This run uses the IHP SG13G2 PDK with a modified .lib file. The gates' delay, capacitance and power values were changed, so the results differ from those of the original IHP SG13G2. The other PDK files (.lef, .gds, wire RC) are unchanged.

$ cat src/rtl/hall_pkg.sv
// hall_pkg: hall code table, sector stepping helpers and run-state type for the hall interface
package hall_pkg;
  typedef enum logic [1:0] {IDLE, RAMP, RUN} state_t;
  localparam logic [5:0][2:0] HALL_TABLE = {3'b001, 3'b011, 3'b010, 3'b110, 3'b100, 3'b101};
  function automatic logic [2:0] hall_code(input logic [2:0] s);
    return s > 3'd5 ? HALL_TABLE[0] : HALL_TABLE[s];
  endfunction
  function automatic logic [2:0] next_sector(input logic [2:0] s);
    return s >= 3'd5 ? 3'd0 : s + 3'd1;
  endfunction
  function automatic logic [2:0] prev_sector(input logic [2:0] s);
    return s == 3'd0 ? 3'd5 : s - 3'd1;
  endfunction
endpackage

$ cat src/rtl/hall_step_timer.sv
// hall_step_timer: free-running step counter that strobes when the programmed period elapses
module hall_step_timer #(
  parameter int PERIOD_W = 16
) (
  input  logic                clk,
  input  logic                rst_n,
  input  logic                active,
  input  logic                clr,
  input  logic [PERIOD_W-1:0] period,
  output logic                step
);
  logic [PERIOD_W-1:0] timer;
  assign step = active && timer == period - PERIOD_W'(1);
  always_ff @(posedge clk or negedge rst_n)
    if (!rst_n) timer <= '0;
    else timer <= (!active || clr || step) ? '0 : timer + PERIOD_W'(1);
endmodule

$ cat src/rtl/hall_emulator.sv
// hall_emulator: synthesises BLDC hall codes with start-up ramp, direction and revolution count
module hall_emulator
  import hall_pkg::*;
#(
  parameter int PERIOD_W   = 16,
  parameter int RAMP_STEP  = 16,
  parameter int MIN_PERIOD = 2
) (
  input  logic                clk,
  input  logic                rst_n,
  input  logic                en,
  input  logic                dir,
  input  logic [PERIOD_W-1:0] start_period,
  input  logic [PERIOD_W-1:0] target_period,
  output logic [2:0]          H,
  output logic [2:0]          sector,
  output logic                step_pulse,
  output logic                at_speed,
  output logic [15:0]         rev_count
);
  localparam logic [PERIOD_W-1:0] RS = PERIOD_W'(RAMP_STEP);
  localparam logic [PERIOD_W-1:0] MP = PERIOD_W'(MIN_PERIOD);
  state_t state;
  logic [PERIOD_W-1:0] cur, tgt, ld_tgt, ld_cur, ramp_cur;
  logic [2:0] nsec;
  logic [15:0] rev_delta;
  logic step;
  hall_step_timer #(.PERIOD_W(PERIOD_W)) u_timer (
    .clk   (clk),
    .rst_n (rst_n),
    .active(state != IDLE),
    .clr   (!en),
    .period(cur),
    .step  (step)
  );
  always_comb begin
    ld_tgt    = target_period < MP ? MP : target_period;
    ld_cur    = start_period > ld_tgt ? start_period : ld_tgt;
    ramp_cur  = (cur - tgt > RS) ? cur - RS : tgt;
    nsec      = dir ? next_sector(sector) : prev_sector(sector);
    rev_delta = (dir && sector == 3'd5) ? 16'd1 : (!dir && sector == 3'd0) ? 16'hFFFF : 16'd0;
  end
  always_ff @(posedge clk or negedge rst_n)
    if (!rst_n) begin
      state      <= IDLE;
      cur        <= '0;
      tgt        <= '0;
      H          <= 3'b101;
      sector     <= 3'd0;
      step_pulse <= 1'b0;
      at_speed   <= 1'b0;
      rev_count  <= 16'd0;
    end else begin
      step_pulse <= step;
      if (step) begin
        sector    <= nsec;
        H         <= hall_code(nsec);
        rev_count <= rev_count + rev_delta;
      end
      // a step landing on the en=0 edge still completes above; only the state unwinds here
      case (state)
        IDLE: if (en) begin
          cur      <= ld_cur;
          tgt      <= ld_tgt;
          state    <= ld_cur > ld_tgt ? RAMP : RUN;
          at_speed <= ld_cur == ld_tgt;
        end
        RAMP: if (!en) begin
          state    <= IDLE;
          at_speed <= 1'b0;
        end else if (step) begin
          cur <= ramp_cur;
          if (ramp_cur == tgt) begin
            state    <= RUN;
            at_speed <= 1'b1;
          end
        end
        default: if (!en) begin
          state    <= IDLE;
          at_speed <= 1'b0;
        end
      endcase
    end
endmodule
$ cat config.mk
export PLATFORM = ihp-sg13g2
export DESIGN_NAME = hall_emulator
export DESIGN_NICKNAME = d
export VERILOG_FILES = /design/src/rtl/hall_pkg.sv /design/src/rtl/hall_step_timer.sv /design/src/rtl/hall_emulator.sv
export SDC_FILE = /design/constraint.sdc
export NUM_CORES = 1
export LEC_CHECK = 0
export BUFFER_PORTS_ARGS = -buffer_cell sg13g2_buf_2
export CAP_MARGIN = 10
export CORE_MARGIN = 25
export CORE_UTILIZATION = 59
export CTS_CLUSTER_DIAMETER = 80
export DETAILED_ROUTE_END_ITERATION = 10
export GPL_TIMING_DRIVEN = 0
export LIB_FILES = /design/modified/sg13g2_stdcell_typ_1p20V_25C.lib
export PLACE_DENSITY = 0.82
export SETUP_SLACK_MARGIN = 0.1
export SKIP_LAST_GASP = 1
export SLEW_MARGIN = 10
export SYNTH_ARGS = -nofsm -noshare
export SYNTH_HDL_FRONTEND = slang
export SYNTH_HIERARCHICAL = 1
export SYNTH_SLANG_ARGS = --single-unit
export TNS_END_PERCENT = 1
$ cat constraint.sdc
create_clock -name clk -period 5 [get_ports clk]
set_input_delay 1 -clock clk [delete_from_list [all_inputs] [get_ports clk]]
set_output_delay 1 -clock clk [all_outputs]
set_load 0.005 [all_outputs]
$ cat ihp-sg13g2_excerpts/config.mk
# Excerpt of ihp-sg13g2/config.mk
# The design's config.mk overrides what is set with ?=.
export DONT_USE_CELLS += \
sg13g2_lgcp_1 \
sg13g2_sighold \
sg13g2_slgcp_1 \
sg13g2_dfrbp_2
export IO_PLACER_V ?= Metal2
export IO_PLACER_H ?= Metal3
export MIN_ROUTING_LAYER    ?= Metal2
export MAX_ROUTING_LAYER    ?= Metal5
$ cat ihp-sg13g2_excerpts/tech.lef
# Excerpt of ihp-sg13g2/lef/sg13g2_tech.lef
LAYER Metal1
  TYPE ROUTING ;
  DIRECTION HORIZONTAL ;
  PITCH 0.42 ;
  WIDTH 0.16 ;
END Metal1
LAYER Metal2
  TYPE ROUTING ;
  DIRECTION VERTICAL ;
  PITCH 0.48 ;
  WIDTH 0.20 ;
END Metal2
LAYER Metal3
  TYPE ROUTING ;
  DIRECTION HORIZONTAL ;
  PITCH 0.42 ;
  WIDTH 0.20 ;
END Metal3
LAYER Metal4
  TYPE ROUTING ;
  DIRECTION VERTICAL ;
  PITCH 0.48 ;
  WIDTH 0.20 ;
END Metal4
LAYER Metal5
  TYPE ROUTING ;
  DIRECTION HORIZONTAL ;
  PITCH 0.42 ;
  WIDTH 0.20 ;
END Metal5
# Excerpt of ihp-sg13g2/lef/sg13g2_stdcell.lef
SITE CoreSite
  CLASS CORE ;
  SIZE 0.48 BY 3.78 ;
END CoreSite
$ cat ihp-sg13g2_excerpts/setRC.tcl
# Excerpt of ihp-sg13g2/setRC.tcl
# kohm/um and pF/um, for estimates until the routed wires are extracted.
set_layer_rc -layer Metal2 -resistance 2.53519E-03 -capacitance 1.69121E-04
set_layer_rc -layer Metal3 -resistance 1.54329E-03 -capacitance 1.82832E-04
set_layer_rc -layer Metal4 -resistance 6.31424E-04 -capacitance 1.66454E-04
set_layer_rc -layer Metal5 -resistance 6.84051E-04 -capacitance 8.57431E-05
set_wire_rc -signal -resistance 2.07259E-03 -capacitance 1.73072E-04
set_wire_rc -clock -resistance 2.48603E-03 -capacitance 1.44812E-04
$ cat ihp-sg13g2_excerpts/modified/cells.lib
/* modified .lib (not the original values) */
/* An excerpt, not the whole library; the values are the modified ones that the flow read. It holds,
   for a selection of cell families, the type with the most total area after synthesis (run 1). It
   also covers part of the worst setup path after layout (run 1). Some of that path's arcs have
   their delay table, with only the index points near the path's slews and loads. Of an arc's
   conditions, only those that set its delay on the path are kept. The other tables are samples, cut
   to their first index points. Everything else is left out. */
/* /design/modified/sg13g2_stdcell_typ_1p20V_25C.lib (modified) */
library (sg13g2_stdcell_typ_1p20V_25C) {
  delay_model : table_lookup;
  capacitive_load_unit (1,pf);
  leakage_power_unit : "1pW";
  time_unit : "1ns";
  voltage_unit : "1V";
  nom_voltage : 1.2;
  power_lut_template (POWER_7x7ds1) {
    variable_1 : input_transition_time;
    variable_2 : total_output_net_capacitance;
  }
  lu_table_template (TIMING_DELAY_7x7ds1) {
    variable_1 : input_net_transition;
    variable_2 : total_output_net_capacitance;
  }
  power_lut_template (passive_POWER_7x1ds1) {
    variable_1 : input_transition_time;
  }
  cell (sg13g2_a21oi_1) {
    area : 9.072;
    cell_leakage_power : 113.332;
    pin (Y) {
      direction : "output";
      function : "!((A1*A2)+B1)";
      max_capacitance : 0.3;
    }
    pin (A1) {
      direction : "input";
      capacitance : 0.00388796;
    }
    pin (A2) {
      direction : "input";
      capacitance : 0.00393384;
    }
    pin (B1) {
      direction : "input";
      capacitance : 0.00371299;
    }
  }
  cell (sg13g2_a22oi_1) {
    area : 10.8486;
    pin (Y) {
      direction : "output";
      function : "!((A1*A2)+(B1*B2))";
      max_capacitance : 0.3;
      timing () {
        related_pin : "A1";
        timing_sense : negative_unate;
        timing_type : combinational;
        when : "(A2 * B1)";
        cell_rise (TIMING_DELAY_7x7ds1) {
          index_1 ("0.0966, 0.174, 0.3294");
          index_2 ("0.001, 0.0234");
          values ( \
            "0.141908, 0.378621", \
            "0.170665, 0.426582", \
            "0.206856, 0.510793" \
          );
        }
      }
    }
    pin (A1) {
      direction : "input";
      capacitance : 0.00400366;
    }
    pin (A2) {
      direction : "input";
      capacitance : 0.00399344;
    }
    pin (B1) {
      direction : "input";
      capacitance : 0.00391885;
    }
    pin (B2) {
      direction : "input";
      capacitance : 0.00388985;
    }
  }
  cell (sg13g2_and2_1) {
    area : 9.072;
    cell_leakage_power : 74.3094;
    pin (X) {
      direction : "output";
      function : "(A*B)";
      max_capacitance : 0.3;
      timing () {
        related_pin : "A";
        timing_sense : positive_unate;
        timing_type : combinational;
        cell_rise (TIMING_DELAY_7x7ds1) {
          index_1 ("0.0186, 0.0966, 0.174");
          index_2 ("0.001, 0.0234, 0.039");
          values ( \
            "0.0755791, 0.153993, 0.203815", \
            "0.112275, 0.191799, 0.241534", \
            "0.136357, 0.216822, 0.266815" \
          );
        }
      }
    }
    pin (A) {
      direction : "input";
      capacitance : 0.00274596;
    }
    pin (B) {
      direction : "input";
      capacitance : 0.00273901;
    }
  }
  cell (sg13g2_buf_1) {
    area : 7.2576;
    cell_leakage_power : 82.7377;
    pin (X) {
      direction : "output";
      function : "A";
      max_capacitance : 0.3;
      timing () {
        related_pin : "A";
        timing_sense : positive_unate;
        timing_type : combinational;
        cell_fall (TIMING_DELAY_7x7ds1) {
          index_1 ("0.0186, 0.0966");
          index_2 ("0.0234, 0.039");
          values ( \
            "0.139179, 0.184178", \
            "0.183355, 0.22844" \
          );
        }
      }
    }
    pin (A) {
      direction : "input";
      capacitance : 0.00305558;
    }
  }
  cell (sg13g2_buf_2) {
    area : 9.072;
    pin (X) {
      direction : "output";
      function : "A";
      max_capacitance : 0.6;
      timing () {
        related_pin : "A";
        timing_sense : positive_unate;
        timing_type : combinational;
        cell_rise (TIMING_DELAY_7x7ds1) {
          index_1 ("0.0186, 0.0966, 0.174");
          index_2 ("0.001, 0.0468, 0.078, 0.1296");
          values ( \
            "0.0723281, 0.162801, 0.219257, 0.312074", \
            "0.120626, 0.212493, 0.268888, 0.36164", \
            "0.151876, 0.245653, 0.302135, 0.395002" \
          );
        }
      }
    }
    pin (A) {
      direction : "input";
      capacitance : 0.003536;
    }
  }
  cell (sg13g2_dfrbpq_1) {
    area : 48.9888;
    cell_leakage_power : 454.359;
    pin (Q) {
      direction : "output";
      function : "IQ";
      max_capacitance : 0.3;
    }
    pin (CLK) {
      direction : "input";
      capacitance : 0.00373907;
      internal_power () {
        rise_power (passive_POWER_7x1ds1) {
          index_1 ("0.0186, 0.0966");
          values ( \
            "0.00729089, 0.00703593" \
          );
        }
      }
    }
    pin (D) {
      direction : "input";
      capacitance : 0.00191649;
    }
    pin (RESET_B) {
      direction : "input";
      capacitance : 0.00686699;
    }
    ff (IQ,IQN) {
      clear : "RESET_B'";
      clocked_on : "CLK";
      next_state : "D";
    }
  }
  cell (sg13g2_dfrbpq_2) {
    area : 50.8032;
    pin (Q) {
      direction : "output";
      function : "IQ";
      max_capacitance : 0.6;
      timing () {
        related_pin : "CLK";
        timing_sense : non_unate;
        timing_type : rising_edge;
        cell_fall (TIMING_DELAY_7x7ds1) {
          index_1 ("0.0186, 0.0966");
          index_2 ("0.001, 0.0468");
          values ( \
            "0.290225, 0.398754", \
            "0.355609, 0.464013" \
          );
        }
      }
    }
    pin (CLK) {
      direction : "input";
      capacitance : 0.00375173;
    }
    pin (D) {
      direction : "input";
      capacitance : 0.00192143;
    }
    pin (RESET_B) {
      direction : "input";
      capacitance : 0.00692647;
    }
    ff (IQ,IQN) {
      clear : "RESET_B'";
      clocked_on : "CLK";
      next_state : "D";
    }
  }
  cell (sg13g2_inv_1) {
    area : 5.4432;
    cell_leakage_power : 38.432;
    pin (Y) {
      direction : "output";
      function : "!(A)";
      max_capacitance : 0.3;
      timing () {
        related_pin : "A";
        timing_sense : negative_unate;
        timing_type : combinational;
        cell_rise (TIMING_DELAY_7x7ds1) {
          index_1 ("0.0186, 0.0966");
          index_2 ("0.001, 0.0234");
          values ( \
            "0.0347543, 0.143476", \
            "0.0673184, 0.215271" \
          );
        }
      }
    }
    pin (A) {
      direction : "input";
      capacitance : 0.00266673;
    }
  }
  cell (sg13g2_mux2_1) {
    area : 18.144;
    cell_leakage_power : 133.023;
    pin (X) {
      direction : "output";
      function : "(!S*A0)+(S*A1)";
      max_capacitance : 0.3;
      timing () {
        related_pin : "A0";
        timing_sense : positive_unate;
        timing_type : combinational;
        cell_rise (TIMING_DELAY_7x7ds1) {
          index_1 ("0.0186, 0.0966, 0.174");
          index_2 ("0.001, 0.0234");
          values ( \
            "0.0793178, 0.150218", \
            "0.114972, 0.186207", \
            "0.139235, 0.211366" \
          );
        }
      }
      internal_power () {
        related_pin : "S";
        rise_power (POWER_7x7ds1) {
          index_1 ("0.0186, 0.0966, 0.174");
          index_2 ("0.001, 0.0234, 0.039");
          values ( \
            "0.008986, 0.0093628, 0.00939002", \
            "0.00889558, 0.00925326, 0.00931108", \
            "0.00886469, 0.00915228, 0.00921327" \
          );
        }
      }
    }
    pin (A0) {
      direction : "input";
      capacitance : 0.00319763;
    }
    pin (A1) {
      direction : "input";
      capacitance : 0.0033173;
    }
    pin (S) {
      direction : "input";
      capacitance : 0.00580786;
    }
  }
  cell (sg13g2_nand2_1) {
    area : 7.2576;
    cell_leakage_power : 70.6837;
    pin (Y) {
      direction : "output";
      function : "!(A*B)";
      max_capacitance : 0.3;
    }
    pin (A) {
      direction : "input";
      capacitance : 0.00323224;
    }
    pin (B) {
      direction : "input";
      capacitance : 0.00333549;
    }
  }
  cell (sg13g2_nand2b_1) {
    area : 9.072;
    pin (Y) {
      direction : "output";
      function : "!(!A_N*B)";
      max_capacitance : 0.3;
      timing () {
        related_pin : "B";
        timing_sense : negative_unate;
        timing_type : combinational;
        cell_rise (TIMING_DELAY_7x7ds1) {
          index_1 ("0.0186, 0.0966, 0.174, 0.3294");
          index_2 ("0.001, 0.0234");
          values ( \
            "0.0460358, 0.159257", \
            "0.092117, 0.235537", \
            "0.116465, 0.296523", \
            "0.148996, 0.392124" \
          );
        }
      }
    }
    pin (A_N) {
      direction : "input";
      capacitance : 0.00251124;
    }
    pin (B) {
      direction : "input";
      capacitance : 0.00338841;
    }
  }
  cell (sg13g2_nor2_1) {
    area : 7.2576;
    cell_leakage_power : 48.9249;
    pin (Y) {
      direction : "output";
      function : "!(A+B)";
      max_capacitance : 0.3;
    }
    pin (A) {
      direction : "input";
      capacitance : 0.00419614;
    }
    pin (B) {
      direction : "input";
      capacitance : 0.0040283;
    }
  }
  cell (sg13g2_nor4_2) {
    area : 21.7728;
    pin (Y) {
      direction : "output";
      function : "!(A+B+C+D)";
      max_capacitance : 0.6;
      timing () {
        related_pin : "C";
        timing_sense : negative_unate;
        timing_type : combinational;
        cell_rise (TIMING_DELAY_7x7ds1) {
          index_1 ("0.174, 0.3294");
          index_2 ("0.001, 0.0468");
          values ( \
            "0.153364, 0.487793", \
            "0.180071, 0.545373" \
          );
        }
      }
    }
    pin (A) {
      direction : "input";
      capacitance : 0.00794725;
    }
    pin (B) {
      direction : "input";
      capacitance : 0.00788968;
    }
    pin (C) {
      direction : "input";
      capacitance : 0.00782744;
    }
    pin (D) {
      direction : "input";
      capacitance : 0.00763688;
    }
  }
  cell (sg13g2_o21ai_1) {
    area : 9.072;
    cell_leakage_power : 63.32;
    pin (Y) {
      direction : "output";
      function : "!((A1+A2)*B1)";
      max_capacitance : 0.3;
      timing () {
        related_pin : "A1";
        timing_sense : negative_unate;
        timing_type : combinational;
        cell_rise (TIMING_DELAY_7x7ds1) {
          index_1 ("0.3294, 0.6408");
          index_2 ("0.001, 0.0234");
          values ( \
            "0.22569, 0.538579", \
            "0.28507, 0.674643" \
          );
        }
      }
    }
    pin (A1) {
      direction : "input";
      capacitance : 0.00330412;
    }
    pin (A2) {
      direction : "input";
      capacitance : 0.00327379;
    }
    pin (B1) {
      direction : "input";
      capacitance : 0.00314544;
    }
  }
  cell (sg13g2_or2_1) {
    area : 9.072;
    cell_leakage_power : 63.1923;
    pin (X) {
      direction : "output";
      function : "(A+B)";
      max_capacitance : 0.3;
      timing () {
        related_pin : "A";
        timing_sense : positive_unate;
        timing_type : combinational;
        cell_rise (TIMING_DELAY_7x7ds1) {
          index_1 ("0.0186, 0.0966, 0.174");
          index_2 ("0.001, 0.0234");
          values ( \
            "0.052421, 0.113777", \
            "0.0869833, 0.148826", \
            "0.109272, 0.171924" \
          );
        }
      }
    }
    pin (A) {
      direction : "input";
      capacitance : 0.00313531;
    }
    pin (B) {
      direction : "input";
      capacitance : 0.00291734;
    }
  }
  cell (sg13g2_xnor2_1) {
    area : 14.5152;
    cell_leakage_power : 109.07;
    pin (Y) {
      direction : "output";
      function : "!(A^B)";
      max_capacitance : 0.3;
      timing () {
        related_pin : "A";
        timing_sense : non_unate;
        timing_type : combinational;
        cell_rise (TIMING_DELAY_7x7ds1) {
          index_1 ("0.0186, 0.0966");
          index_2 ("0.001, 0.0234, 0.039");
          values ( \
            "0.0957371, 0.32809, 0.486371", \
            "0.144211, 0.384706, 0.543627" \
          );
        }
      }
      internal_power () {
        related_pin : "B";
        rise_power (POWER_7x7ds1) {
          index_1 ("0.0186, 0.0966, 0.174");
          index_2 ("0.001, 0.0234, 0.039");
          values ( \
            "0.00493189, 0.00491139, 0.0047995", \
            "0.00472283, 0.00482057, 0.00479682", \
            "0.00472629, 0.00482922, 0.00479512" \
          );
        }
      }
    }
    pin (A) {
      direction : "input";
      capacitance : 0.00640884;
    }
    pin (B) {
      direction : "input";
      capacitance : 0.00580067;
    }
  }
}
Results with the modified .lib:
Yosys cells after proc, flatten, opt, wreduce, memory -nomap -nowiden
Memory sizes are Yosys's and may differ from the RTL's.
Cells that the tools add are included.
{ "classes": {"add_sub_neg": 7, "magnitude_cmp": 7, "eq_ne": 11, "mux": 28, "n_reduce_logical": 15} }
{ "ops": {"columns": ["cell", "count"], "rows": [
  ["2-to-1 mux 16 bit", 9],
  ["== test 16 bit", 3],
  ["greater-than comparator 16 bit", 2],
  ["case mux 16 bit (2 select lines)", 1],
  ["adder 16 x 1 -> 16 bit (second input constant)", 1],
  ["adder 16 bit", 1],
  ["greater-than comparator 16 x 5 -> 1 bit (second input constant)", 1],
  ["less-than comparator 16 x 2 -> 1 bit (second input constant)", 1],
  ["subtractor 16 x 1 -> 16 bit (second input constant)", 1],
  ["subtractor 16 bit", 1],
  ["subtractor 16 x 5 -> 16 bit (second input constant)", 1],
  ["2-to-1 mux 3 bit", 5],
  ["2-to-1 mux 2 bit", 6],
  ["AND reduction 4 bit", 2],
  ["inequality test 2 bit (second input constant)", 3],
  ["inequality test 3 bit (second input constant)", 2],
  ["2-to-1 mux 1 bit", 5],
  ["less-than comparator 3 x 4 -> 1 bit (second input constant)", 1],
  ["case mux 2 bit (2 select lines)", 1],
  ["nonzero test 2 bit", 2],
  ["adder 3 x 1 -> 3 bit (second input constant)", 1],
  ["== test 3 bit (second input constant)", 1],
  [">= comparator 3 bit (second input constant)", 1],
  ["greater-than comparator 3 bit (second input constant)", 1],
  ["other kinds (10)", 15]
]} }
{ "word_totals": {"input_bits": 36, "mem_bits_ro": 24, "n_memories": 1, "out_inout_bits": 24, "reg_bits": 74} }
{ "mem_list": {"columns": ["name", "words", "word_bits", "read_ports", "rd_ports_with_merged_regs", "write_ports", "line_no", "source"], "rows": [
  ["(name not given)", 8, 3, 1, 0, 0, "hall_pkg.sv:6", "return s > 3'd5 ? HALL_TABLE[0] : HALL_TABLE[s];"]
]} }

Depth between registers and ports, before layout
Gate-level depths: netlist (run 1).
{ "logic_depth": {"ltp_word": 8, "depth_mapped": 16, "mapped_depth_nobuf": 12} }

Cells and area by module
The synthesis (run 1) kept the hierarchy.
{ "by_module_without_submodules": {"columns": ["module", "instances", "cells_each", "area_each_um2"], "rows": [
  ["hall_emulator", 1, 677, 8989.7],
  ["hall_step_timer", 1, 163, 2360.5]
]} }

Worst setup path after synthesis (run 1)
OpenSTA, ideal clock, no wires.
{ "synth_timing": {"kind": "input port to flip-flop", "start": "input port target_period[10]", "end": "register cur[7]", "t_arrival_ns": 3.642, "stages": 11, "setup_slack_ns": 1.068, "setup_time_ns": 0.290, "required_time_ns": 4.710, "path_cell_list": "nor4_1 > nand4_1 > nand2b_1 > a21o_1 > a21oi_1 > nor4_1 > nor2_1 > buf_1 > mux2_1 > a221oi_1 > a221oi_1"} }
{ "synth_via": {"elab_chain_len": 6} }
{ "synth_rtl": {"columns": ["item", "line_no", "source"], "rows": [
  ["start: declaration", "hall_emulator.sv:14", "input logic [PERIOD_W-1:0] target_period,"],
  ["less-than comparator 16 x 2 -> 1 bit", "hall_emulator.sv:37", "ld_tgt = target_period < MP ? MP : target_period;"],
  ["2-to-1 mux 16 bit *", "hall_emulator.sv:37", null],
  ["greater-than comparator 16 bit", "hall_emulator.sv:38", "ld_cur = start_period > ld_tgt ? start_period : ld_tgt;"],
  ["2-to-1 mux 16 bit *", "hall_emulator.sv:38", null],
  ["2-to-1 mux 16 bit *", "hall_emulator.sv:62", "IDLE: if (en) begin"],
  ["case mux 16 bit (2 select lines) *", "hall_emulator.sv:61", "case (state)"],
  ["end signal: assignment", "hall_emulator.sv:63", "cur <= ld_cur;"],
  ["end signal: assignment", "hall_emulator.sv:72", "cur <= ramp_cur;"],
  ["end: declaration", "hall_emulator.sv:24", "logic [PERIOD_W-1:0] cur, tgt, ld_tgt, ld_cur, ramp_cur;"]
]} }
Every way passes the cells marked *; elsewhere a longest branch is shown, timed or not. The select of a mux whose other input is x is not followed.
A chain may end at the register's enable or synchronous reset.

Worst setup path in the final report (run 1)
{ "layout_timing": {"start": "register cur[4]", "end": "register cur[7]"} }
{ "layout_via": {"elab_chain_len": 6} }
{ "layout_rtl": {"columns": ["item", "line_no", "source"], "rows": [
  ["subtractor 16 bit", "hall_emulator.sv:39", "ramp_cur = (cur - tgt > RS) ? cur - RS : tgt;"],
  ["greater-than comparator 16 x 5 -> 1 bit", "hall_emulator.sv:39", null],
  ["2-to-1 mux 16 bit", "hall_emulator.sv:39", null],
  ["2-to-1 mux 16 bit", "hall_emulator.sv:71", "end else if (step) begin"],
  ["2-to-1 mux 16 bit", "hall_emulator.sv:68", "RAMP: if (!en) begin"],
  ["case mux 16 bit (2 select lines)", "hall_emulator.sv:61", null]
]} }
Several ways; a longest one is shown, not always the timed one. The select of a mux whose other input is x is not followed.

Cells and area after synthesis (run 1), for the excerpt's cell types
{ "synth_cells_by_type": {"columns": ["cell_type", "count", "area_um2"], "rows": [
  ["dfrbpq_1", 73, 3576.2],
  ["xnor2_1", 46, 667.7],
  ["mux2_1", 35, 635.0],
  ["o21ai_1", 70, 635.0],
  ["a21oi_1", 55, 499.0],
  ["nor2_1", 64, 464.5],
  ["nand2_1", 63, 457.2],
  ["nand2b_1", 46, 417.3],
  ["inv_1", 44, 239.5],
  ["a22oi_1", 19, 206.1],
  ["buf_1", 28, 203.2],
  ["or2_1", 15, 136.1],
  ["and2_1", 11, 99.8],
  ["buf_2", 9, 81.6],
  ["nor4_2", 3, 65.3],
  ["other types (22)", 259, 2966.5],
  ["total", 840, 11350.2]
]} }

Cell delays on the worst setup path of the routed design (run 1)
Extracted parasitics: loads include the wires, and delays are computed at the effective capacitance, not at the whole load.
{ "layout_path_start": {"kind": "flip-flop to flip-flop", "launch_clk_at_ns": 0.5242} }
{ "layout_arcs": {"columns": ["cell_type", "arc", "edges", "input_wire_delay_ns", "input_transition_ns", "load_pF", "arc_delay_ns"], "rows": [
  ["dfrbpq_2", "CLK -> Q", "rise -> fall", 0.0000, 0.0556, 0.0382, 0.4090],
  ["buf_8", "A -> X", "fall -> fall", 0.0002, 0.1233, 0.0098, 0.1444],
  ["buf_1", "A -> X", "fall -> fall", 0.0001, 0.0302, 0.0357, 0.1809],
  ["nand2b_1", "B -> Y", "fall -> rise", 0.0005, 0.1492, 0.0058, 0.1447],
  ["buf_2", "A -> X", "rise -> rise", 0.0001, 0.1070, 0.0397, 0.2022],
  ["o21ai_1", "A2 -> Y", "rise -> fall", 0.0006, 0.1169, 0.0176, 0.2376],
  ["a22oi_1", "A1 -> Y", "fall -> rise", 0.0002, 0.2025, 0.0066, 0.2437],
  ["nand4_1", "A -> Y", "rise -> fall", 0.0001, 0.1865, 0.0167, 0.4340],
  ["o21ai_1", "A1 -> Y", "fall -> rise", 0.0004, 0.3996, 0.0152, 0.4476],
  ["a221oi_1", "C1 -> Y", "rise -> fall", 0.0001, 0.3481, 0.0082, 0.2174],
  ["nor4_2", "C -> Y", "fall -> rise", 0.0000, 0.1965, 0.0087, 0.2139],
  ["nand3_1", "C -> Y", "rise -> fall", 0.0001, 0.1803, 0.0043, 0.2168],
  ["buf_2", "A -> X", "fall -> fall", 0.0000, 0.1808, 0.0275, 0.2065],
  ["nor2_2", "B -> Y", "fall -> rise", 0.0002, 0.0745, 0.0414, 0.2067],
  ["buf_4", "A -> X", "rise -> rise", 0.0011, 0.2211, 0.0196, 0.2214],
  ["buf_2", "A -> X", "rise -> rise", 0.0001, 0.0577, 0.0488, 0.1910],
  ["a221oi_1", "C1 -> Y", "rise -> fall", 0.0005, 0.1371, 0.0042, 0.1202],
  ["a221oi_1", "C1 -> Y", "fall -> rise", 0.0000, 0.1573, 0.0066, 0.2600]
]} }
{ "layout_path_end": {"t_arrival_ns": 4.8265, "required_time_ns": 5.1952, "setup_slack_ns": 0.3687} }

Results with the modified .lib:
==> flow_metrics.py, run 1 <==
metrics = {
    "finish": {
        "antenna_cells": 0,
        "post-route-util_pct": 68.19,
        "drive_gt1_share_pct": 12.93,
        "stdcell_area_um2": 12830,
        "final_nets": 1013,
        "syn2layout_area_growth_pct": 13.01,
    },
    "timing": {
        "rsz0062_at_grt": "yes",
        "fmax_ghz": 0.2159,
        "skew_ns": 0.004125,
        "worstMarginPinSlew_ns": 0.6918,
        "hold_viol_final": 0,
        "drv_fanout": 1,
        "fin_crit_ns": 4.631,
        "setup-violations-final": 0,
        "drv_slew": 0,
        "fin_crit_sh_pct": 92.63,
        "maxSlewHeadroom_pct": 72.41,
    },
    "setup_path": {
        "arrival_ns": 4.83,
        "cp-start-kind": "flip-flop",
        "cp_max_fo": 8,
        "reg2reg_slack_ns": 0.37,
        "required_ns": 5.20,
        "rr_startpoint": "cur[4]",
        "cp_num_cells": 17,
        "crit_path_end_kind": "flip-flop",
        "cp_cell_sequence": "buf_8, buf_1, nand2b_1, buf_2, o21ai_1, a22oi_1, nand4_1, o21ai_1, a221oi_1, nor4_2, nand3_1, buf_2, nor2_2, buf_4, buf_2, a221oi_1, a221oi_1",
        "worstSetupPathType": "reg2reg",
        "crit_path_max_incr_delay_ns": 0.45,
        "crit_family": "compound AO/OA/AOI/OAI gates",
        "cp_slowest_cell": "o21ai_1",
        "reg2reg_depth": 17,
        "timing.rr.end": "cur[7]",
        "cp_num_buf_inv": 6,
    },
    "min_path": {
        "worstHoldStart": "H[1]",
        "whs_endpoint": "H[1]",
        "hold_path.class": "reg2reg",
        "min_path_cells": 1,
    },
    "routing": {
        "antenna_left": 0,
        "wl_per_cell_um": 26.25,
        "drt_first_iter_violations": 614,
        "wl_um": 25770,
        "firstDrtPassIters": 5,
        "vias": 6645,
        "drc_errors": 0,
        "vias_per_cell": 6.767,
    },
    "floorplanning": {
        "chipWidth_um": 188.7,
        "nWellTaps": 0,
        "core_area_um2": 18810,
        "ios": 60,
        "start_util_pct": 60.34,
        "dieArea_um2": 35610,
        "rows": 36,
        "die_y_um": 188.7,
    },
    "clock_network": {
        "root_buffer": "buf_4",
        "cts_buffer_depth": 2,
        "hold_buffers": 0,
        "cts_made_buffers": 17,
        "cts_max_level": 4,
        "clkTransAtPathRegs_ns": 0.06,
        "cts_sinks": 73,
        "cts_tree": "done",
        "clk_latency_ns": 0.52,
    },
    "logic_synthesis": {
        "yosysWarnings": 4,
        "synth-seq-cells": 73,
        "netlist_area_um2": 11350,
        "yosysSeqAreaShare_pct": 31.51,
        "synth_top_area_share_pct": 31.51,
        "yosys-top-cells-area": "dfrbpq_1 32%, xnor2_1 5.9%, mux2_1 5.6%",
        "synthCells": 840,
        "synth_nets": 876,
        "yosysTopAreaCell": "dfrbpq_1",
        "syn_avg_cell_area_um2": 13.51,
        "ys_types": 37,
    },
    "global_route": {
        "grt.busiest_layer": "Metal2",
        "grt_use_metal3_pct": 14.81,
        "antenna_found_initial": 0,
        "grt_max_degree": 17,
        "grt_util_all_layers_pct": 9.656,
        "use_metal2_pct": 24.42,
        "grt_pass1_vias": 6225,
        "grt_pass1_wl_um": 40590,
        "overflow": 0,
        "grtUsagemetal4_pct": 0.5212,
    },
    "power": {
        "vdd_drop_max_mv": 2.059,
        "p_switching_mw": 0.9776,
        "leakagePower_nw": 364.6,
        "p_int_mw": 1.223,
        "power_frac_clock_pct": 22.5,
        "switching_share_pct": 44.42,
        "power_frac_comb_pct": 46.5,
        "power_frac_seq_pct": 31.0,
        "powerDensity_nw_per_um2": 171.6,
    },
    "placement": {
        "placed_area_um2": 12250,
        "gp_congestion": 0.5364,
        "dpl.hpwl_um": 20200,
        "port_buffers": 59,
    },
    "job": {
        "drv_cap": 0,
    },
    "outcome": {
        "status": "finished with violations",
        "violations": "max-fanout violations",
    },
}
[cells in the mapped netlist (all sizes together)]
cell    number
a21o        16
a21oi       57
a221oi      27
a22oi       19
and2        11
and3         7
and4         6
buf         42
dfrbpq      73
inv         44
mux2        35
nand2       63
nand2b      48
nand3       31
nand3b      10
nand4       21
nor2        66
nor2b       34
nor3        46
nor4        19
o21ai       70
or2         15
or3          9
or4          9
xnor2       46
xor2        16
[timing repair]
action / 4_1_cts / 5_1_grt
endpoints found under the setup margin: 18 / 32
pin swaps: 1 / 14
setup buffers: 1 / 8
gates resized for setup: 0 / 15
[stage by stage]
step           setup slack, ns  setup TNS, ns  power [mW]  instances  hold WS, ns
3_3_place_gp            0.1146              0       1.579        899       0.4814
3_5_place_dp          -0.07015       -0.07590       1.641        949       0.5056
2_1_floorplan            1.068              0       1.375        840       0.4742
4_1_cts               -0.03097        -0.1929       2.142        974       0.5340
6_report                0.3687              0       2.201        982       0.5385
5_1_grt                0.07908              0       2.337        982       0.5455
[layout make-up]
type,count,area [um2]
Sequential cell,73,3580
Buffer,42,377.4
Fill cell,991,5984
Clock buffer,24,455.4
Timing Repair Buffer,118,974.3
Inverter,44,244.9
Multi-Input combinational cell,681,7196
[flip-flops by register name (all words and copies together), names as in the netlist]
signal and cells:
H 3, at_speed 1, cur 16, rev_count 16
sector 3, state 1, step_pulse 1, tgt 16
u_timer/timer 16
[layout by cell type (no fill, tap or decap), types with 6 or more instances in the layout]
cell type	Yosys	final
o21ai_1	70	70
and3_1	6	6
or4_1	9	9
a21o_1	15	14
a22oi_1	19	19
or2_1	15	15
nand3_1	31	31
a21oi_1	55	53
buf_1	28	80
nor4_1	16	15
mux2_1	35	35
buf_2	9	82
nand2_1	63	62
inv_1	44	43
and2_1	11	11
nand4_1	21	21
a221oi_1	27	27
nor2_1	64	63
buf_8	2	18
xnor2_1	46	46
and4_1	6	6
xor2_1	16	16
nor2b_1	34	34
dfrbpq_1	73	71
nand2b_1	46	45
or3_1	8	8
nand3b_1	10	10
nor3_1	45	45
[power groups by stage]
| stage | logic (mW) | registers (mW) | clock network [mW] |
|---|---|---|---|
| 2_1_floorplan | 0.686 | 0.688 | 0 |
| 3_3_place_gp | 0.858 | 0.720 | 0 |
| 3_5_place_dp | 0.952 | 0.689 | 0 |
| 4_1_cts | 0.960 | 0.681 | 0.501 |
| 5_1_grt | 1.12 | 0.694 | 0.527 |
| 6_report | 1.02 | 0.682 | 0.495 |
[per-layer routing]
layer	up-vias	wire length, um
Metal5	-	60
Metal4	4	1841
Metal2	3034	12640
Metal1	3323	-
Metal3	284	11230
[worst max path at each step]
stage                            startpoint  endpoint  slack (ns)
after floorplan           target_period[10]    cur[7]        1.07
after CTS                           cur[13]   tgt[13]       -0.03
after detailed placement  target_period[12]    cur[7]       -0.07
after global placement    target_period[10]    cur[7]        0.11
final                                cur[4]    cur[7]        0.37
after global routing                 cur[4]    cur[7]        0.08
[logic make-up after synthesis]
| family | share of synthesized area [%] |
|---|---|
| buf+inv | 5.419 |
| mux | 5.595 |
| simple gates | 32.23 |
| xor+xnor | 7.929 |
| flops | 31.51 |
| compound gates | 17.32 |
Note: power is estimated with default switching activity, not from simulation.
==> inputs of run 2 (changes only) <==
--- a/config.mk
+++ b/config.mk
@@ -13,12 +13,11 @@
 export DETAILED_ROUTE_END_ITERATION = 10
 export GPL_TIMING_DRIVEN = 0
 export LIB_FILES = /design/modified/sg13g2_stdcell_typ_1p20V_25C.lib
-export PLACE_DENSITY = 0.82
+export PLACE_DENSITY = 0.83
 export SETUP_SLACK_MARGIN = 0.1
 export SKIP_LAST_GASP = 1
 export SLEW_MARGIN = 10
 export SYNTH_ARGS = -nofsm -noshare
 export SYNTH_HDL_FRONTEND = slang
-export SYNTH_HIERARCHICAL = 1
 export SYNTH_SLANG_ARGS = --single-unit
 export TNS_END_PERCENT = 1
Results with the modified .lib:
==> flow_metrics.py, run 2 <==
metrics = {
    "outcome": {
        "status": "finished with violations",
        "violations": "max-fanout violations",
    },
    "placement": {
        "port_buffers": 58,
        "gp_congestion": 0.5112,
        "dp.cells": 803,
        "dpl.hpwl_um": 17790,
        "placed_area_um2": 10930,
        "dp_slack_ns": 0.06373,
    },
    "finish": {
        "antenna_cells": 0,
        "syn2layout_area_growth_pct": 12.59,
        "drive_gt1_share_pct": 13.87,
        "final_cell_mix": "73 x dfrbpq_1, 73 x buf_2, 58 x buf_1",
        "post-route-util_pct": 67.96,
        "fin_cells": 829,
        "stdcell_area_um2": 11400,
        "final_nets": 860,
    },
    "routing": {
        "vias": 5740,
        "firstDrtPassIters": 5,
        "vias_per_cell": 6.924,
        "drt_first_iter_violations": 474,
        "drc_errors": 0,
        "wl_per_cell_um": 27.38,
        "antenna_left": 0,
        "wl_um": 22690,
    },
    "logic_synthesis": {
        "synth_ff_type": "dfrbpq_1",
        "yosysSeqAreaShare_pct": 35.31,
        "synth_nets": 743,
        "yosysMostFrequentCell": "dfrbpq_1",
        "ys_types": 35,
        "syn_avg_cell_area_um2": 14.33,
        "yosysTopAreaCell": "dfrbpq_1",
        "synth_top_area_share_pct": 35.31,
        "yosys-top-cells-area": "dfrbpq_1 35%, xor2_1 5.0%, o21ai_1 4.8%",
        "synth-seq-cells": 73,
        "yosys-top-cells-count": "73 x dfrbpq_1, 57 x nand2_1, 54 x o21ai_1, 51 x nor2_1, 44 x nand2b_1",
        "synthCells": 707,
        "netlist_area_um2": 10130,
        "yosysWarnings": 1,
    },
    "min_path": {
        "min_path_cells": 1,
        "hold_path.class": "reg2reg",
    },
    "clock_network": {
        "root_buffer": "buf_4",
        "cts_tree": "done",
        "cts_setup_buffers": 0,
        "cts_sinks": 73,
        "cts.repair.resized": 0,
        "clkTransAtPathRegs_ns": 0.05,
        "clk_latency_ns": 0.51,
        "cts_max_level": 4,
        "cts_buffer_depth": 2,
        "cts_made_buffers": 17,
        "hold_buffers": 0,
    },
    "power": {
        "power.total_mw": 1.929,
        "leakagePower_nw": 339.9,
        "vdd_drop_max_mv": 3.082,
        "powerDensity_nw_per_um2": 169.2,
    },
    "setup_path": {
        "reg2reg_slack_ns": 0.42,
        "timing.rr.end": "cur[14]",
        "startpoint": "cur[6]",
        "reg2reg_depth": 14,
        "worstSetupPathType": "reg2reg",
        "cp-start-kind": "flip-flop",
        "arrival_ns": 4.84,
        "required_ns": 5.26,
        "cp_max_fo": 8,
        "rr_startpoint": "cur[6]",
        "critPathCapture": "cur[14]",
        "crit_path_end_kind": "flip-flop",
    },
    "global_route": {
        "grt_pass1_wl_um": 35350,
        "grt_pass1_vias": 5397,
        "overflow": 0,
        "antenna_found_initial": 0,
        "grt_max_degree": 17,
        "grt_util_all_layers_pct": 9.154,
    },
    "timing": {
        "fin_setup_tns_ns": 0,
        "hold_ws_ns": 0.5101,
        "rsz0062_at_grt": "no",
        "fin_ws_ns": 0.4231,
        "drv_fanout": 1,
        "skew_ns": 0.008138,
        "hold_viol_final": 0,
        "fmax_ghz": 0.2185,
        "worstMarginPinSlew_ns": 0.7390,
        "setup-violations-final": 0,
        "fin_crit_ns": 4.577,
        "maxSlewHeadroom_pct": 70.53,
        "fin_crit_sh_pct": 91.54,
        "drv_slew": 0,
    },
    "floorplanning": {
        "rows": 34,
        "die_y_um": 181.0,
        "dieArea_um2": 32770,
        "ios": 60,
        "core_area_um2": 16780,
        "chipWidth_um": 181.0,
        "nWellTaps": 0,
        "start_util_pct": 60.36,
    },
    "job": {
        "drv_cap": 0,
    },
}
[run 2: changes by cell type in the layout (fill, tap and decap cells not counted), moves of 12 or more]
cell,before,now
xnor2_1,46,21
buf_1,80,58
nor3_1,45,25
xor2_1,16,35
a21oi_1,53,36
o21ai_1,70,54
inv_1,43,28
nor2_1,63,51
[run 2: how the worst min path moves through the flow]
stage                     from    to  slack (ns)
final                     H[1]  H[1]        0.51
after global routing      H[1]  H[1]        0.54
after floorplan           H[1]  H[1]        0.47
after CTS                 H[1]  H[1]        0.51
after detailed placement  H[1]  H[1]        0.49
after global placement    H[1]  H[1]        0.49
[run 2: layout make-up]
class | instances | area [um2]
multi-input combinational | 563 | 5868
fill | 828 | 5376
sequential | 73 | 3576
buffer | 41 | 517.1
timing repair buffer | 98 | 820.1
clock buffer | 24 | 455.4
inverter | 30 | 166.9
[run 2: kinds of logic (layout without fill, tap and decap cells)]
kind of cell,count (synthesis),in the layout,synth area share (%)
AOI/OAI and AO/OA,137,137,13.82
and+or+nand+nor,342,342,31.01
DFF,73,73,35.31
xor gates and xnor gates,56,56,8.026
buffers and inverters,71,193,6.754
muxes,28,28,5.070
[run 2: worst max-delay path: stages, from the launching register on]
cell      delay [ns]
dfrbpq_1        0.37
buf_8           0.14
buf_1           0.27
xor2_1          0.31
nor2_1          0.12
nand4_1         0.39
a221oi_1        0.59
nand4_1         0.51
nand2_1         0.37
and4_1          0.27
buf_2           0.17
buf_8           0.14
buf_1           0.26
a22oi_1         0.27
nand3_1         0.16
[run 2: where the power goes]
group | internal (mW) | switching, mW
clock | 0.288 | 0.202
sequential | 0.609 | 0.0836
combinational | 0.279 | 0.468
total | 1.18 | 0.753
[run 2: per-layer routing]
metal   track usage [%]  up-vias  share of wire [%]  routed length (um)
Metal1                -     2786                  -                   -
Metal2            23.82     2648                 50               11350
Metal3            13.47      304                 42                9567
Metal4           0.5521        2                7.8                1769
Metal5                0        -              0.013                   3
==> inputs of run 3 (changes only) <==
--- a/config.mk
+++ b/config.mk
@@ -8,12 +8,12 @@
 export BUFFER_PORTS_ARGS = -buffer_cell sg13g2_buf_2
 export CAP_MARGIN = 10
 export CORE_MARGIN = 25
-export CORE_UTILIZATION = 59
+export CORE_UTILIZATION = 55
 export CTS_CLUSTER_DIAMETER = 80
 export DETAILED_ROUTE_END_ITERATION = 10
 export GPL_TIMING_DRIVEN = 0
 export LIB_FILES = /design/modified/sg13g2_stdcell_typ_1p20V_25C.lib
-export PLACE_DENSITY = 0.83
+export PLACE_DENSITY = 0.81
 export SETUP_SLACK_MARGIN = 0.1
 export SKIP_LAST_GASP = 1
 export SLEW_MARGIN = 10
==> constraint.sdc (replaced) <==
create_clock -name clk -period 4 [get_ports clk]
set_input_delay 0.8 -clock clk [delete_from_list [all_inputs] [get_ports clk]]
set_output_delay 0.8 -clock clk [all_outputs]
set_load 0.005 [all_outputs]
Results with the modified .lib:
==> flow_metrics.py, run 3 (synthesis gave the netlist of run 2 again) <==
metrics = {
    "outcome": {
        "status": "finished with violations",
        "violations": "max-fanout violations",
    },
    "placement": {
        "port_buffers": 58,
        "gp_congestion": 0.5054,
        "dpl.hpwl_um": 17850,
    },
    "setup_path": {
        "cp_cell_sequence": "buf_8, buf_8, or4_1, buf_4, buf_8, nor2_2, nand3_1, buf_1, a221oi_1, buf_2, nand4_1, buf_2, buf_2, a221oi_1, buf_1, buf_2, a21oi_2, o21ai_1",
        "reg2reg_depth": 18,
        "crit_path_end_kind": "flip-flop",
        "cp_max_fo": 8,
        "cpMostUsedCell": "buf_2",
        "cp_slowest_cell": "a221oi_1",
        "required_ns": 4.23,
        "reg2reg_slack_ns": 0.18,
        "arrival_ns": 4.05,
        "crit_path_max_incr_delay_ns": 0.36,
        "cp-start-kind": "flip-flop",
        "worstSetupPathType": "reg2reg",
    },
    "global_route": {
        "grt_max_degree": 17,
        "antenna_found_initial": 0,
        "overflow": 0,
        "grt_pass1_vias": 5497,
        "grt_util_all_layers_pct": 9.065,
        "grt_pass1_wl_um": 36170,
    },
    "timing": {
        "fin_crit_ns": 3.821,
        "drv_slew": 0,
        "hold_viol_final": 0,
        "fin_crit_sh_pct": 95.52,
        "skew_ns": 0.01194,
        "fin_setup_tns_ns": 0,
        "drv_fanout": 1,
        "worstMarginPinSlew_ns": 0.5804,
        "rsz0062_at_grt": "yes",
        "maxSlewHeadroom_pct": 76.85,
        "hold_ws_ns": 0.5072,
        "fmax_ghz": 0.2617,
        "setup-violations-final": 0,
    },
    "clock_network": {
        "hold_buffers": 0,
        "cts_tree": "done",
        "cts_buffer_depth": 2,
        "clkTransAtPathRegs_ns": 0.05,
        "clk_latency_ns": 0.52,
        "cts_max_level": 4,
        "cts_sinks": 73,
        "cts_made_buffers": 17,
        "root_buffer": "buf_4",
    },
    "finish": {
        "drive_gt1_share_pct": 17.95,
        "final_cell_mix": "87 x buf_1, 86 x buf_2, 69 x dfrbpq_1",
        "antenna_cells": 0,
        "post-route-util_pct": 67.49,
        "layout_commonest_cell": "buf_1",
        "final_nets": 911,
        "fill_cells": 869,
        "syn2layout_area_growth_pct": 18.92,
    },
    "power": {
        "leakagePower_nw": 370.7,
        "powerDensity_nw_per_um2": 208.9,
        "p_int_mw": 1.532,
        "power_frac_seq_pct": 34.7,
        "power_frac_clock_pct": 24.5,
        "vdd_drop_max_mv": 8.167,
        "p_switching_mw": 0.9833,
        "switching_share_pct": 39.09,
        "power.total_mw": 2.516,
        "power_frac_comb_pct": 40.8,
    },
    "floorplanning": {
        "ios": 60,
        "core_area_um2": 17840,
        "start_util_pct": 56.76,
        "rows": 35,
        "dieArea_um2": 34480,
        "nWellTaps": 0,
        "die_y_um": 185.7,
        "chipWidth_um": 185.7,
    },
    "routing": {
        "vias": 5936,
        "antenna_left": 0,
        "wl_metal4_um": 2026,
        "top_layer_used": "Metal5",
        "firstDrtPassIters": 4,
        "routed-wl-metal3_um": 9791,
        "vias_per_cell": 6.745,
        "metal2Wirelength_um": 11850,
        "wl_um": 23710,
        "wl_per_cell_um": 26.95,
        "drt_first_iter_violations": 417,
        "drc_errors": 0,
    },
    "min_path": {
        "hold_path.class": "reg2reg",
        "min_path_cells": 1,
    },
    "job": {
        "drv_cap": 0,
    },
}
-- run 3: cell types whose count changed in the layout (fill, tap and decap cells not counted), moves of 3 or more --
cell	before	now
buf_1	58	87
buf_2	73	86
buf_8	27	35
a21oi_1	36	32
a21oi_2	0	4
dfrbpq_1	73	69
dfrbpq_2	0	4
nor3_1	25	22
nor3_2	0	3
nor4_1	12	9
nor4_2	1	4
-- run 3: area by class of cell --
type	instances	area [um2]	area share, %
plain buffers	40	535.2	4.444
multi-input cells	563	5969	49.56
flip-flops and latches	73	3583	29.75
repair buffers	150	1334	11.07
inverters	30	166.9	1.386
clock buffers	24	455.4	3.781
-- run 3: path summary, 6_finish.rpt --
check	end	startpoint
setup / recovery	cur[6]	cur[6]
hold / removal	H[1]	H[1]
setup reg to reg	cur[6]	cur[6]
hold reg to reg	H[1]	H[1]
max in group asynchronous	tgt[15]	rst_n
min in group asynchronous	state[0]	rst_n
-- run 3: layer usage --
layer,global-route usage [%],vias up
Metal1,-,2887
Metal2,23.57,2717
Metal3,13.39,328
Metal4,0.5134,4
Metal5,0,-
-- run 3: through the flow --
stage	setup WS [ns]	std cells	cell area, um2
global placement	-0.3734	765	10650
floorplan	0.4338	707	10130
detailed placement	-0.6728	802	10920
finish	0.1792	880	12040
CTS	0.05026	857	11670
global route	-0.03693	880	12040
-- run 3: power groups by stage --
stage	Sequential, mW	Clock [mW]	Combinational, mW
2_1_floorplan	0.848	0	0.655
3_3_place_gp	0.872	0	0.823
3_5_place_dp	0.878	0	0.888
4_1_cts	0.869	0.622	0.913
5_1_grt	0.888	0.653	1.11
6_report	0.874	0.616	1.03
-- run 3: what timing repair did --
item | CTS | global route
resized for setup | 13 | 41
setup buffers | 31 | 25
pin swaps | 15 | 26
endpoints found under the setup margin | 30 | 44
-- run 3: worst max-delay path, delay by kind of cell, from the launching register on --
kind | cells | cell delay (ns)
buffers and inverters | 10 | 1.48
AOI/OAI and AO/OA | 4 | 0.99
and+or+nand+nor | 4 | 0.74
DFF | 1 | 0.35
